--- config.mk ---
export PLATFORM = asap7
export DESIGN_NAME = gba_rom_bus
export DESIGN_NICKNAME = d
export VERILOG_FILES = /design/src/rtl/gba_bus_pkg.sv /design/src/rtl/gba_bus_sync.sv /design/src/rtl/gba_rom_bus.sv
export SDC_FILE = /design/constraint.sdc
export NUM_CORES = 1
export LEC_CHECK = 0
export BUFFER_PORTS_ARGS = -buffer_cell BUFx2_ASAP7_75t_R
export CORE_ASPECT_RATIO = 0.6
export CORE_MARGIN = 2
export CORE_UTILIZATION = 41
export CORNER = BC
export CTS_BUF_LIST = BUFx8_ASAP7_75t_R
export DETAILED_ROUTE_END_ITERATION = 8
export PLACE_DENSITY = 0.65
export SLEW_MARGIN = 5
export SYNTH_ARGS = -nofsm -noshare
export SYNTH_HDL_FRONTEND = slang
export SYNTH_SLANG_ARGS = --single-unit
--- constraint.sdc ---
# times in ps, capacitances in fF
create_clock -name clk -period 260 [get_ports clk]
set_input_delay 78 -clock clk [delete_from_list [all_inputs] [get_ports clk]]
set_output_delay 78 -clock clk [all_outputs]
set_load 5 [all_outputs]
--- src/rtl/gba_bus_pkg.sv ---
// Shared types, widths and address helper for the GBA cartridge ROM bus slave.
package gba_bus_pkg;

    localparam int GBA_ADDR_W = 24;
    localparam int GBA_DATA_W = 16;

    typedef enum logic [2:0] {
        ST_WAIT_IDLE,
        ST_IDLE,
        ST_ADDR,
        ST_READ,
        ST_WRITE
    } state_e;

    // Sequential ROM access only walks the low halfword; the bank byte never carries.
    function automatic logic [GBA_ADDR_W-1:0] inc_lo16(input logic [GBA_ADDR_W-1:0] addr);
        return {addr[GBA_ADDR_W-1:16], addr[15:0] + 16'd1};
    endfunction

endpackage

--- src/rtl/gba_bus_sync.sv ---
// Multi-stage flip-flop synchronizer for asynchronous GBA pins.
module gba_sync #(
    parameter int               WIDTH   = 1,
    parameter int               STAGES  = 2,
    parameter logic [WIDTH-1:0] RST_VAL = '0
) (
    input  logic             clk,
    input  logic             rst,
    input  logic [WIDTH-1:0] d,
    output logic [WIDTH-1:0] q
);

    logic [WIDTH-1:0] stage_q [STAGES];

    // NOTE: sequential state uses non-blocking assignments so every stage samples the pre-edge value.
    always_ff @(posedge clk) begin
        if (rst) begin
            for (int i = 0; i < STAGES; i++) stage_q[i] <= RST_VAL;
        end else begin
            stage_q[0] <= d;
            for (int i = 1; i < STAGES; i++) stage_q[i] <= stage_q[i-1];
        end
    end

    assign q = stage_q[STAGES-1];

endmodule

--- src/rtl/gba_rom_bus.sv ---
// GBA cartridge ROM bus slave: synchronizes pins, latches the address, issues reads and captures writes.
module gba_rom_bus
    import gba_bus_pkg::*;
#(
    parameter int SYNC_STAGES = 2,
    parameter int ADDR_W      = GBA_ADDR_W
) (
    input  logic                  clk,
    input  logic                  rst,
    input  logic                  gba_ncs,
    input  logic                  gba_nrd,
    input  logic                  gba_nwr,
    input  logic [GBA_DATA_W-1:0] gba_ad_in,
    input  logic [7:0]            gba_a_in,
    output logic [GBA_DATA_W-1:0] gba_ad_out,
    output logic                  gba_ad_oe,
    output logic                  rd_req,
    output logic [ADDR_W-1:0]     rd_addr,
    input  logic                  rd_rsp_valid,
    input  logic [GBA_DATA_W-1:0] rd_rsp_data,
    output logic                  wr_valid,
    output logic [ADDR_W-1:0]     wr_addr,
    output logic [GBA_DATA_W-1:0] wr_data,
    output logic                  underrun,
    output logic                  bus_err,
    output logic                  active
);

    logic                  ncs_s, nrd_s, nwr_s;
    logic [7:0]            a_s;
    logic [GBA_DATA_W-1:0] ad_s;

    // Strobes reset to "asserted" so a transaction in flight at reset release is never mistaken for a fresh edge.
    gba_sync #(.WIDTH(3), .STAGES(SYNC_STAGES), .RST_VAL(3'b000)) u_sync_strobe (
        .clk (clk),
        .rst (rst),
        .d   ({gba_ncs, gba_nrd, gba_nwr}),
        .q   ({ncs_s, nrd_s, nwr_s})
    );

    gba_sync #(.WIDTH(24), .STAGES(SYNC_STAGES), .RST_VAL(24'h0)) u_sync_bus (
        .clk (clk),
        .rst (rst),
        .d   ({gba_a_in, gba_ad_in}),
        .q   ({a_s, ad_s})
    );

    logic                  ncs_p_q, nrd_p_q, nwr_p_q;
    logic [GBA_DATA_W-1:0] ad_prev_q;

    always_ff @(posedge clk) begin
        if (rst) begin
            ncs_p_q   <= 1'b0;
            nrd_p_q   <= 1'b0;
            nwr_p_q   <= 1'b0;
            ad_prev_q <= '0;
        end else begin
            ncs_p_q   <= ncs_s;
            nrd_p_q   <= nrd_s;
            nwr_p_q   <= nwr_s;
            ad_prev_q <= ad_s;
        end
    end

    logic ncs_fall, ncs_rise, nrd_fall, nrd_rise, nwr_fall, nwr_rise;
    assign ncs_fall = ncs_p_q & ~ncs_s;
    assign ncs_rise = ~ncs_p_q & ncs_s;
    assign nrd_fall = nrd_p_q & ~nrd_s;
    assign nrd_rise = ~nrd_p_q & nrd_s;
    assign nwr_fall = nwr_p_q & ~nwr_s;
    assign nwr_rise = ~nwr_p_q & nwr_s;

    state_e                state_q;
    logic [ADDR_W-1:0]     addr_q;
    logic                  got_rsp_q;

    always_ff @(posedge clk) begin
        if (rst) begin
            state_q    <= ST_WAIT_IDLE;
            addr_q     <= '0;
            got_rsp_q  <= 1'b0;
            gba_ad_out <= '0;
            gba_ad_oe  <= 1'b0;
            rd_req     <= 1'b0;
            rd_addr    <= '0;
            wr_valid   <= 1'b0;
            wr_addr    <= '0;
            wr_data    <= '0;
            underrun   <= 1'b0;
            bus_err    <= 1'b0;
        end else begin
            rd_req   <= 1'b0;
            wr_valid <= 1'b0;
            underrun <= 1'b0;
            bus_err  <= 1'b0;
            // Chip-select release aborts whatever is pending, ahead of any strobe rise.
            if (state_q != ST_WAIT_IDLE && ncs_rise) begin
                state_q   <= ST_IDLE;
                gba_ad_oe <= 1'b0;
            end else begin
                case (state_q)
                    ST_WAIT_IDLE: if (ncs_s) state_q <= ST_IDLE;
                    ST_IDLE: begin
                        if (ncs_fall) begin
                            addr_q  <= {a_s, ad_s};
                            state_q <= ST_ADDR;
                        end
                    end
                    ST_ADDR: begin
                        if ((nrd_fall && (nwr_fall || !nwr_s)) || (nwr_fall && !nrd_s)) begin
                            bus_err <= 1'b1;
                        end else if (nrd_fall) begin
                            rd_req    <= 1'b1;
                            rd_addr   <= addr_q;
                            got_rsp_q <= 1'b0;
                            state_q   <= ST_READ;
                        end else if (nwr_fall) begin
                            state_q <= ST_WRITE;
                        end
                    end
                    ST_READ: begin
                        if (nrd_rise) begin
                            addr_q    <= inc_lo16(addr_q);
                            gba_ad_oe <= 1'b0;
                            underrun  <= ~got_rsp_q;
                            state_q   <= ST_ADDR;
                        end else begin
                            gba_ad_oe <= 1'b1;
                            if (rd_rsp_valid && !got_rsp_q) begin
                                got_rsp_q  <= 1'b1;
                                gba_ad_out <= rd_rsp_data;
                            end
                        end
                    end
                    ST_WRITE: begin
                        if (nwr_rise) begin
                            wr_valid <= 1'b1;
                            wr_addr  <= addr_q;
                            wr_data  <= ad_prev_q;
                            addr_q   <= inc_lo16(addr_q);
                            state_q  <= ST_ADDR;
                        end
                    end
                    default: state_q <= ST_WAIT_IDLE;
                endcase
            end
        end
    end

    assign active = (state_q == ST_ADDR) || (state_q == ST_READ) || (state_q == ST_WRITE);

endmodule

# Yosys cells after proc, flatten, opt, wreduce, memory -nomap -nowiden

Memories as Yosys holds them, arrays and structs flattened.
Cells that the tools add are included.

Logic and storage cells: 120
Memories kept: 2
Memory bits (read-only): 0
Bits in latches: 0
Memory bits (writable): 54
Input bits: 46
Bits in registers: 132
Output and inout bits: 86

Memory list:

| memory                | depth | bits a word | rd ports | clocked after Yosys merged registers in | write ports | RTL line           | text |
|---|---|---|---|---|---|---|---|
| u_sync_bus.stage_q    | 2     | 24          | 2        | 0                                       | 2           | gba_bus_sync.sv:13 | `logic [WIDTH-1:0] stage_q [STAGES];` |
| u_sync_strobe.stage_q | 2     | 3           | 2        | 0                                       | 2           | gba_bus_sync.sv:13 |  |

Reduce and logical (&&, ||, !) cells: 28
Muxes and demuxes: 29
Bitwise gates (word level): 23
Div/mod/pow operators: 0
$mul: 0
Order comparisons: 0
Shifts and indexed selects: 0
Add/sub/neg operators: 1
Equal/unequal tests: 19

Operators with widths:

| operator                                                               | count |
|---|---|
| 24-bit two-way mux                                                     | 3 |
| 24-bit case mux with 3 select lines                                    | 1 |
| 16-bit two-way mux                                                     | 2 |
| 3-bit two-way mux                                                      | 9 |
| 6-bit AND reduction                                                    | 3 |
| 16-bit by 1-bit adder with 16-bit output (second input constant)       | 1 |
| 3-bit != test (second input constant)                                  | 5 |
| 3-bit case mux with 5 select lines                                     | 1 |
| 2-bit != test (second input constant)                                  | 7 |
| 1-bit NOT                                                              | 13 |
| 1-bit two-way mux                                                      | 12 |
| 5-bit AND reduction                                                    | 2 |
| 4-bit AND reduction                                                    | 2 |
| 4-bit OR reduction                                                     | 2 |
| 1-bit bitwise AND                                                      | 6 |
| 3-bit by 2-bit equality test with 1-bit output (second input constant) | 2 |
| 3-bit nonzero test                                                     | 2 |
| 3-bit OR reduction                                                     | 2 |
| 1-bit logical AND                                                      | 4 |
| 1-bit logical OR                                                       | 4 |
| 4-bit != test (second input constant)                                  | 1 |
| 1-bit bitwise OR                                                       | 4 |
| 3-bit by 1-bit equality test with 1-bit output (second input constant) | 1 |
| 3-bit equality test (second input constant)                            | 1 |
| other kinds (8)                                                        | 10 |

# Depth between registers and ports, before layout

Gate-level depths: netlist of the first run.
An unclocked memory read counts as a cell.

Depth in word-level cells: 9
Gate-level depth with buffers: 9

# Modules after synthesis

Synthesis of the first run repeated with hierarchy kept, for this count alone.

Cells, all modules: 803
Area, all modules: 110.181 um2

By module, submodules not included:

| module                   | area an instance (um2) | cells an instance | times used |
|---|---|---|---|
| gba_rom_bus              | 83.922                 | 634               | 1 |
| gba_sync (u_sync_bus)    | 23.386                 | 150               | 1 |
| gba_sync (u_sync_strobe) | 2.872                  | 19                | 1 |

# Least setup slack after synthesis of the first run

No wires, ideal clock.

Path kind: flip-flop to output port
Start point: register state_q[2]
End point: output port active
Path slack: 41.1 ps
Data arrival time: 140.9 ps
Path buffers: 3
Cell stages (with the launch flop): 7
Path through: DFFHQNx1 > BUFx6f > INVx3 > AND3x2 > BUFx6f > BUFx2 > AO21x1

Word-level cells in the longest chain between the ends: 3
Elaborated cells between the ends (all ways): 5

Ends and longest elaborated chain:

| element                                        | RTL line           | text |
|---|---|---|
| start: declaration                             | gba_rom_bus.sv:73  | `state_e state_q;` |
| start signal: assignment                       | gba_rom_bus.sv:79  | `state_q <= ST_WAIT_IDLE;` |
| start signal: assignment                       | gba_rom_bus.sv:98  | `state_q <= ST_IDLE;` |
| start signal: assignment                       | gba_rom_bus.sv:102 | `ST_WAIT_IDLE: if (ncs_s) state_q <= ST_IDLE;` |
| 3-bit by 2-bit equality test with 1-bit output | gba_rom_bus.sv:150 | `assign active = (state_q == ST_ADDR) \|\| (state_q == ST_READ) \|\| (state_q == ST_WRITE);` |
| 1-bit logical OR                               | gba_rom_bus.sv:150 |  |
| 1-bit logical OR (*)                           | gba_rom_bus.sv:150 |  |
| end: declaration                               | gba_rom_bus.sv:26  | `output logic active` |

Mark *: on every way between the ends. The rest lies on a longest branch, timed or not.

# Worst setup path in the final report of the first run

Start point: register state_q[1]
End point: output port active

Same word-level chain as after synthesis.

==> key figures, run 1 <==
Synth
  • Asr flop ratio synth: 0%
  • Distinct cells, synth: 37
  • Fraction of the yosys area taken by sequential cells: 51.00%
  • Cell taking the most area after synthesis: DFFHQNx1
  • Seq cells post-synth: roughly 190
  • Syn. warnings: 1
  • Dominant synthesized flop cell: DFFHQNx1
  • Synth top cells by count: DFFHQNx1 (186), INVx1 (109), OA211x2 (93)
  • Dominant cell by count in the synthesized netlist: DFFHQNx1
  • Mapped Cells: 777
  • Synth Area per Inst: 0.1369 sq um
  • Cells taking the most area after synthesis: DFFHQNx1 (51%), OA211x2 (10%), NAND2x1 (7.2%)
  • Post-synthesis net count: 823
  • Netlist Area Pre-Place: ~110 sq um
  • Post-synth top area share: 51.00%

Floorplanning
  • Chip width: 24.79 um
  • Die span in y: about 16 um
  • CORE AREA: 251.9 sq um
  • I/O pins: 132
  • Die area: 408.4 sq um
  • Standard-cell rows: 45
  • Initial Utilization: 42.21%

Flow run
  • Max Cap Viol: 0

Route
  • M4 wire length: 305 um
  • M2 wire length: 1028 um
  • Iteration-0 DRC Markers: 202
  • M3 wire len: roughly 800 um
  • Top Metal Used: M5
  • Residual DRC count: 0
  • Final ANT Viol Nets: 0
  • Vias per inst: 6.893
  • First-pass DRT Iterations: 4
  • Final WL: 2210 um
  • Total vias in the final route: ~6900
  • Wire per inst: 2.221 um

Place
  • Placement Cell Area: 116.0 sq um
  • Gp weighted congestion: 0.5763
  • DP HPWL: 1641 um
  • I/O Buffers: roughly 130

Worst hold path
  • Hold crit path type: reg -> reg
  • Hold Crit Start: u_sync_bus.stage_q[0][17]$_SDFF_PP0_

Clock tree
  • Clock tree from TritonCTS: built
  • Clock Tree Root: BUFx8
  • Worst-Skew Late Latency: around 49 ps
  • CTS clk-pin slew, worst paths: 14 ps
  • H-tree depth: 4
  • Total CTS buffers: 17
  • Clock Path Buffers: 2
  • CTS sink count: 186

Worst setup path
  • Startpoint types: flip-flop
  • Crit-path max cell delay: 44 ps
  • Max FO, Critical Path: 7
  • Critical path class: reg -> out
  • Slowest CP cell: DFFHQNx1
  • Reg-to-Reg Start: state_q[2]$_SDFFE_PP0P_
  • CP cell instances: BUFx3, AND3x2, AO21x1, BUFx2
  • Worst EP arrival: 173 ps
  • Required @ worst endpoint: 182 ps
  • CP Launch Point: state_q[1]$_SDFFE_PP0P_
  • Setup crit end kind: primary output

Pwr
  • PD cells: 17930 nW/um^2
  • Internal: 1.578 mW
  • Total power: about 2.2 mW
  • Sw Ratio: 26.82%
  • Seq pwr share: 53.8%
  • Comb pwr share: 12.3%
  • P_leak: 81.22 nW
  • Maximum vdd ir drop: 6.527 mV
  • Sw power: about 580 uW
  • Share of total power in the clock network: 33.9%

Layout
  • Area Overhead vs Synth: 13.05%
  • Share of layout cells above drive strength 1: between 30% and 40%
  • Utilization after layout: roughly 48%
  • Ant. Diodes: 0
  • Net count, final: 940
  • Number of fill cells: 1286
  • Final Cell Area: around 120 sq um

GRT
  • Number of global-route vias before repair: 5884
  • Gr usage total: between 6 and 7%
  • Largest net degree at the start of global routing: 40
  • Grt ovf: 0
  • First-pass GRT wire length: approximately 3300 um

STA
  • Setup TNS: 0 ps
  • Slew Viols, Final: 0
  • Final setup viols: 0
  • RSZ-0062 raised after global routing: no
  • Fin crit share: 96.61%
  • Hold Violations, Final: 0
  • WHS: 30.33 ps
  • Fmax: around 4 GHz
  • Slew Limit Headroom: about three quarters
  • Tmin final: 251.2 ps
  • Worst-margin pin slew: 83.40 ps
  • Skew final: around 3.0 ps

Outcome
  • Status: completed
[metal layers]
layer | global-route usage (%) | up-vias
M1 | - | 2770
M2 | 16.79 | 3603
M3 | 9.516 | 403
M4 | 4.583 | 83
M5 | 1.431 | 0
M6 | 0 | 0
M7 | 0 | -
[layout by cell type, fill, tap and decap left out, types with 6 or more instances in the layout]
cell type / instances
DFFHQNx1: 185
BUFx2: 131
INVx1: 109
OA211x2: 93
NAND2x1: 87
NOR2x1: 74
AND2x2: 33
OR3x1: 24
BUFx3: 21
OA21x2: 18
BUFx8: 18
AO21x1: 14
OR2x2: 14
AO32x1: 14
AND3x1: 8
INVx3: 7
BUFx6f: 6
[state kept, by name, indices dropped and copies added, names as in the netlist, 3 cells and up]
register               flops
ad_prev_q                 16
addr_q                    24
gba_ad_out                16
rd_addr                   24
state_q                    3
u_sync_bus.stage_q        48
u_sync_strobe.stage_q      6
wr_addr                   24
wr_data                   16
[stage by stage]
step                worst slack [ps]  cells
floorplan                      41.15    777
global placement               27.39    964
detailed placement             23.14    964
CTS                           0.2101    994
global route                   1.836    995
finish                         8.808    995
[path summary, 6_finish.rpt]
path | to | slack (ps) | cells after the start
max | active | 9 | 4
min reg2reg | u_sync_bus.stage_q[0][41]$_SDFF_PP0_ | 30 | 1
max reg2reg | gba_ad_out[2]$_SDFFE_PP0P_ | 22 | 7
min | u_sync_bus.stage_q[0][41]$_SDFF_PP0_ | 30 | 1
[logic make-up after synthesis]
kind of cell / count (synthesis) / share of synthesized area (%)
buffers and inverters: 171 / 9.570
AND/OR/NAND/NOR: 258 / 21.76
AO/OA/AOI/OAI: 161 / 17.52
flip-flops: 186 / 51.00
XOR/XNOR: 1 / 0.1508
[worst max-delay path: cells and delay by family, from the launching register on]
kind                   cells  cell delay [ps]
DFF                        1               44
buffers and inverters      2               41
AOI/OAI and AO/OA          1               14
and+or+nand+nor            1               24
[area by class of cell]
class	instances	area, sq um	area share, %
Inverter	111	4.928	4.099
Multi-Input combinational cell	420	42.06	34.99
Timing Repair Buffer	158	12.26	10.20
Tap cell	90	2.624	2.183
Clock inverter	12	0.9477	0.7883
Sequential cell	186	54.25	45.12
Clock buffer	18	3.149	2.619
[power groups by stage]
| stage | registers [mW] | clock network, mW | logic, mW |
|---|---|---|---|
| floorplan | 1.19 | 0 | 0.248 |
| global placement | 1.20 | 0 | 0.263 |
| detailed placement | 1.20 | 0 | 0.262 |
| CTS | 1.16 | 0.740 | 0.263 |
| global route | 1.16 | 0.773 | 0.278 |
| finish | 1.16 | 0.730 | 0.266 |
[repair_timing]
item                       in CTS  in global routing
setup endpoints to repair       1                  1
setup buffers                   0                  1
resized for setup               1                  0
hold buffers                    0                  0
Power figures use the tool's default switching activity.
==> run 2: changes to the inputs <==
PLACE_DENSITY = 0.74   (was 0.65)
==> run 2 against run 1 <==
Net effect: fmax is 1.4% higher; final cell count is 0.60% lower; wire length is 0.95% lower; flip-flop and latch count stayed put; clock-buffer cell count stayed put; clock skew is 0.19 ps higher; setup slack better by 3.4 ps; clock power is 7.0% higher; non-clock buffer count is 8 lower; largest cell class unchanged; highest routed layer unchanged.
==> key figures, run 2 (synthesis results as in run 1) <==
Outcome
  • Status: completed (unchanged)

Pwr
  • PD cells: 18190 nW/um^2 (was 17930 nW/um^2)
  • P_leak: 80.68 nW (was 81.22 nW)
  • Total power: 2.196 mW (was 2.156 mW)
  • Maximum vdd ir drop: 6.293 mV (was 6.527 mV)

Clock tree
  • CTS sink count: 186 (unchanged)
  • Total CTS buffers: 17 (unchanged)
  • CTS clk-pin slew, worst paths: 15 ps (was 14 ps)
  • Clock tree from TritonCTS: built (unchanged)
  • CTS Hold Buffers Added: 0 (unchanged)
  • Clock Path Buffers: 2 (unchanged)
  • Clock Tree Root: BUFx8 (unchanged)
  • Worst-Skew Late Latency: 50 ps (was 49 ps)
  • H-tree depth: 4 (unchanged)

STA
  • Final setup viols: 0 (unchanged)
  • Fmax: 4.035 GHz (was 3.981 GHz)
  • Slew Viols, Final: 0 (unchanged)
  • Setup TNS: 0 ps (unchanged)
  • RSZ-0062 raised after global routing: no (unchanged)
  • Tmin final: 247.8 ps (was 251.2 ps)
  • Slew Limit Headroom: 61.85% (was 73.94%)
  • Fin crit share: 95.32% (was 96.61%)
  • Hold Violations, Final: 0 (unchanged)
  • Worst-margin pin slew: 122.1 ps (was 83.40 ps)
  • Skew final: 3.228 ps (was 3.038 ps)

Layout
  • Area Overhead vs Synth: 13.53% (was 13.05%)
  • Ant. Diodes: 0 (unchanged)
  • Largest register FFs: 48 (unchanged)
  • Commonest non-fill, non-tap cell in the layout: DFFHQNx1 (unchanged)
  • Most frequent cells in the layout: DFFHQNx1 (184), BUFx2 (131), INVx1 (108) (was DFFHQNx1 (185), BUFx2 (131), INVx1 (109))
  • Most flops, register: u_sync_bus.stage_q (unchanged)
  • Share of layout cells above drive strength 1: 39.49% (was 39.67%)
  • Net count, final: 932 (was 940)

Place
  • I/O Buffers: 131 (unchanged)
  • DP HPWL: 1602 um (was 1641 um)
  • Gp weighted congestion: 0.5961 (was 0.5763)

Floorplanning
  • I/O pins: 132 (unchanged)
  • CORE AREA: 251.9 sq um (unchanged)
  • Die span in y: 16.48 um (unchanged)
  • Chip width: 24.79 um (unchanged)
  • Standard-cell rows: 45 (unchanged)
  • Die area: 408.4 sq um (unchanged)
  • Initial Utilization: 42.21% (unchanged)

Worst setup path
  • Slowest CP cell: DFFHQNx2 (was DFFHQNx1)
  • Buf/Inv on CP: 1 (was 2)
  • Critical path class: reg -> out (unchanged)
  • Crit path max-delay family: flip-flops (unchanged)
  • Setup crit end kind: primary output (unchanged)
  • R2R Path End: addr_q[13]$_SDFFE_PP0P_ (was gba_ad_out[2]$_SDFFE_PP0P_)
  • Reg2reg setup slack: 19 ps (was 22 ps)
  • Crit-path max cell delay: 55 ps (was 44 ps)
  • Required @ worst endpoint: 182 ps (about the same)
  • CP cell instances: AND3x2, AO21x1, BUFx2 (was BUFx3, AND3x2, AO21x1, BUFx2)
  • Max FO, Critical Path: 8 (was 7)
  • Reg-to-Reg Start: state_q[0]$_SDFFE_PP0P_ (was state_q[2]$_SDFFE_PP0P_)
  • Startpoint types: flip-flop (unchanged)
  • Worst EP arrival: 170 ps (was 173 ps)
  • Path depth of the worst reg2reg path: 5 (was 7)

GRT
  • Gr usage total: 6.480% (was 6.527%)
  • First-pass GRT wire length: 3325 um (was 3324 um)
  • Largest net degree at the start of global routing: 63 (was 40)
  • Grt ovf: 0 (unchanged)
  • Number of global-route vias before repair: 5978 (was 5884)

Route
  • Wire per inst: 2.213 um (was 2.221 um)
  • Residual DRC count: 0 (unchanged)
  • Final WL: 2189 um (was 2210 um)
  • First-pass DRT Iterations: 4 (unchanged)
  • Final ANT Viol Nets: 0 (unchanged)
  • Iteration-0 DRC Markers: 205 (was 202)
  • Vias per inst: 6.942 (was 6.893)
  • Total vias in the final route: 6866 (was 6859)

Worst hold path
  • Hold path depth: 1 (unchanged)
  • WHS Endpoint: u_sync_strobe.stage_q[0][4]$_SDFF_PP0_ (was u_sync_bus.stage_q[0][41]$_SDFF_PP0_)
  • Hold Crit Start: u_sync_strobe.stage_q[0][1]$_SDFF_PP0_ (was u_sync_bus.stage_q[0][17]$_SDFF_PP0_)
  • Hold crit path type: reg -> reg (unchanged)

Flow run
  • Max Cap Viol: 0 (unchanged)
## run 2: cell types whose count changed in the layout (fill, tap and decap cells not counted), moves of 2 or more
cell          change
INVx3             -2
INVx6             +2
CKINVDCx5p33      +3
BUFx3             -7
## run 2: worst max path at each step
stage / startpoint / cells after the start / endpoint / slack, ps
floorplan: state_q[2]$_SDFFE_PP0P_ / 6 / active / 41
global placement: state_q[2]$_SDFFE_PP0P_ / 6 / gba_ad_out[5]$_SDFFE_PP0P_ / 26
detailed placement: state_q[2]$_SDFFE_PP0P_ / 6 / gba_ad_out[4]$_SDFFE_PP0P_ / 22
CTS: state_q[1]$_SDFFE_PP0P_ / 3 / active / 2
global route: state_q[1]$_SDFFE_PP0P_ / 3 / active / 6
finish: state_q[1]$_SDFFE_PP0P_ / 3 / active / 12
## run 2: layout make-up
class | instances | area [sq um]
tap | 90 | 2.624
inverter | 111 | 4.928
clock inverter | 14 | 2.202
fill | 1243 | 131.2
timing repair buffer | 150 | 11.50
clock buffer | 18 | 3.149
multi-input combinational | 420 | 42.06
sequential | 186 | 54.27
## run 2: power breakdown
group	switching, mW	internal, mW	total (mW)
combinational	0.145	0.108	0.252
sequential	0.0388	1.12	1.16
clock	0.429	0.352	0.781
## run 2: per-layer routing
metal | vias to the layer above | track usage [%] | wire length [um]
M7 | - | 0 | 0
M6 | 0 | 0 | 0
M5 | 0 | 1.831 | 80
M4 | 93 | 3.670 | 316
M3 | 500 | 9.946 | 834
M2 | 3517 | 16.55 | 957
M1 | 2756 | - | -
## run 2: through the flow
step	area, sq um	util, %	instances	setup WS, ps	hold slack, ps
2_1_floorplan	106.3	-	777	41.15	32.84
3_3_place_gp	115.3	45.75	956	26.41	32.89
3_5_place_dp	115.3	45.75	956	21.76	33.04
4_1_cts	120.7	47.92	989	1.510	30.56
5_1_grt	120.7	47.92	989	5.597	30.88
6_report	120.7	47.92	989	12.16	30.55
## run 2: what timing repair did
action,4_1_cts,5_1_grt
setup buffers,1,0
cloned,0,0
setup endpoints to repair,1,1
pin swaps,0,0
resized for setup,1,1
==> run 3: changes to the inputs <==
CTS_BUF_LIST = unset   (was BUFx8_ASAP7_75t_R)
==> run 3 against run 2 <==
Net effect: wire length up 1.2%; first-iteration DRC count up 13%; final cell count up 0.20%; critical path depth up 1; hold slack worse by 7.5 ps; non-clock buffer count up 2; clock power up 32%; power up 11%; sequential power about the same; clock skew up 2.1 ps; critical endpoint unchanged; largest cell class unchanged.
==> key figures, run 3 (synthesis results as in run 1) <==
GRT
  • Largest net degree at the start of global routing: 63 (unchanged)
  • Grt ovf: 0 (unchanged)
  • First-pass GRT wire length: 3360 um (was 3325 um)
  • Number of global-route vias before repair: 6010 (was 5978)
  • Gr usage total: 6.540% (was 6.480%)

Floorplanning
  • CORE AREA: 251.9 sq um (unchanged)
  • Initial Utilization: 42.21% (unchanged)
  • I/O pins: 132 (unchanged)
  • Die span in y: 16.48 um (unchanged)
  • Standard-cell rows: 45 (unchanged)
  • Die area: 408.4 sq um (unchanged)
  • Chip width: 24.79 um (unchanged)

Route
  • Residual DRC count: 0 (unchanged)
  • First-pass DRT Iterations: 4 (unchanged)
  • Total vias in the final route: 6854 (was 6866)
  • Wire per inst: 2.236 um (was 2.213 um)
  • Final WL: 2216 um (was 2189 um)
  • Iteration-0 DRC Markers: 232 (was 205)
  • Vias per inst: 6.916 (was 6.942)
  • Final ANT Viol Nets: 0 (unchanged)

Clock tree
  • CTS sink count: 186 (unchanged)
  • Clock Path Buffers: 2 (unchanged)
  • Total CTS buffers: 17 (unchanged)
  • Worst-Skew Late Latency: 65 ps (was 50 ps)
  • CTS clk-pin slew, worst paths: 14 ps (was 15 ps)
  • H-tree depth: 4 (unchanged)
  • Clock tree from TritonCTS: built (unchanged)
  • CTS Hold Buffers Added: 0 (unchanged)
  • Clock Tree Root: BUFx4 (was BUFx8)

Worst setup path
  • Startpoint types: flip-flop (unchanged)
  • Critical path class: reg -> out (unchanged)
  • Crit-path max cell delay: 46 ps (was 55 ps)
  • Required @ worst endpoint: 182 ps (about the same)
  • Reg-to-Reg Start: state_q[2]$_SDFFE_PP0P_ (was state_q[0]$_SDFFE_PP0P_)
  • Setup crit end kind: primary output (unchanged)
  • Crit path max-delay family: flip-flops (unchanged)
  • CP cell instances: INVx3, AND3x2, AO21x1, BUFx3 (was AND3x2, AO21x1, BUFx2)
  • Slowest CP cell: DFFHQNx2 (unchanged)
  • CP Launch Point: state_q[2]$_SDFFE_PP0P_ (was state_q[1]$_SDFFE_PP0P_)
  • Worst EP arrival: 176 ps (was 170 ps)
  • Buf/Inv on CP: 2 (was 1)
  • Max FO, Critical Path: 3 (was 8)

Layout
  • Area Overhead vs Synth: 15.19% (was 13.53%)
  • Final non-filler cell total: 991 (was 989)
  • Share of layout cells above drive strength 1: 39.73% (was 39.49%)
  • Largest register FFs: 48 (unchanged)
  • Ant. Diodes: 0 (unchanged)
  • Net count, final: 934 (was 932)
  • Commonest non-fill, non-tap cell in the layout: DFFHQNx1 (unchanged)
  • Most frequent cells in the layout: DFFHQNx1 (183), BUFx2 (130), INVx1 (108) (was DFFHQNx1 (184), BUFx2 (131), INVx1 (108))
  • Most flops, register: u_sync_bus.stage_q (unchanged)

STA
  • RSZ-0062 raised after global routing: yes (was no)
  • Slew Viols, Final: 0 (unchanged)
  • Worst-margin pin slew: 113.7 ps (was 122.1 ps)
  • WHS: 23.05 ps (was 30.55 ps)
  • Fmax: 3.933 GHz (was 4.035 GHz)
  • Fin crit share: 97.80% (was 95.32%)
  • Final setup viols: 0 (unchanged)
  • Tmin final: 254.3 ps (was 247.8 ps)
  • Slew Limit Headroom: 64.47% (was 61.85%)
  • Hold Violations, Final: 0 (unchanged)
  • Skew final: 5.320 ps (was 3.228 ps)

Worst hold path
  • Hold crit path type: in -> reg (was reg -> reg)
  • Hold Crit Start: gba_ad_in[0] (was u_sync_strobe.stage_q[0][1]$_SDFF_PP0_)

Pwr
  • Maximum vdd ir drop: 7.070 mV (was 6.293 mV)
  • PD cells: 19980 nW/um^2 (was 18190 nW/um^2)
  • P_leak: 82.97 nW (was 80.68 nW)
  • Sw power: 628.4 uW (was 612.8 uW)
  • Internal: 1.819 mW (was 1.583 mW)
  • Sw Ratio: 25.68% (was 27.90%)
  • Comb pwr share: 10.5% (was 11.5%)
  • Share of total power in the clock network: 41.9% (was 35.6%)
  • Seq pwr share: 47.6% (was 52.9%)

Place
  • DP HPWL: 1602 um (unchanged)
  • I/O Buffers: 131 (unchanged)
  • Cell total after placement: 956 (unchanged)
  • Gp weighted congestion: 0.5961 (unchanged)

Outcome
  • Status: completed (unchanged)

Flow run
  • Max Cap Viol: 0 (unchanged)
-- run 3: changes by cell type in the layout (fill, tap and decap cells not counted), moves of 3 or more --
cell / change
BUFx3: +3
BUFx10: +16
INVx4: -3
BUFx8: -18
BUFx24: +3
-- run 3: power by group through the flow --
| stage | Combinational [mW] | Sequential [mW] | Clock [mW] |
|---|---|---|---|
| final | 0.257 | 1.16 | 1.03 |
| after global routing | 0.268 | 1.16 | 1.07 |
| after CTS | 0.254 | 1.16 | 1.04 |
| after detailed placement | 0.249 | 1.20 | 0 |
| after global placement | 0.248 | 1.20 | 0 |
| after floorplan | 0.248 | 1.19 | 0 |
-- run 3: repair_timing --
action,CTS,global route
setup endpoints to repair,1,1
resized for setup,3,1
setup buffers,3,0
-- run 3: layout make-up --
type	count	area (sq um)
clock buffers	22	5.030
clock inverters	10	1.881
fillers	1233	129.4
inverters	111	4.928
multi-input cells	420	42.06
flip-flops and latches	186	54.28
well taps	90	2.624
repair buffers	152	11.69
-- run 3: final timing paths --
kind	to	slack [ps]	cells past startpoint
max	active	6	4
min	u_sync_bus.stage_q[0][0]$_SDFF_PP0_	23	2
max reg2reg	gba_ad_out[10]$_SDFFE_PP0P_	20	7
min reg2reg	u_sync_strobe.stage_q[0][4]$_SDFF_PP0_	30	1
-- run 3: stage by stage --
step                setup slack (ps)  power (mW)  util [%]  setup TNS [ps]  instance area [sq um]
floorplan                      41.15       1.433         -               0                  106.3
global route                  -2.366       2.502     48.62          -2.366                  122.5
global placement               26.41       1.447     45.75               0                  115.3
CTS                            1.001       2.455     48.62               0                  122.5
detailed placement             21.76       1.448     45.75               0                  115.3
finish                         5.721       2.447     48.62               0                  122.5
-- run 3: layer usage --
layer	routed length [um]	share of wire, %	up-vias	global-route usage (%)
M1	-	-	2760	-
M2	978	44	3537	16.52
M3	852	38	471	10.28
M4	309	14	86	3.698
M5	76	3.4	0	1.741
M6	0	0	0	0
M7	0	0	-	0
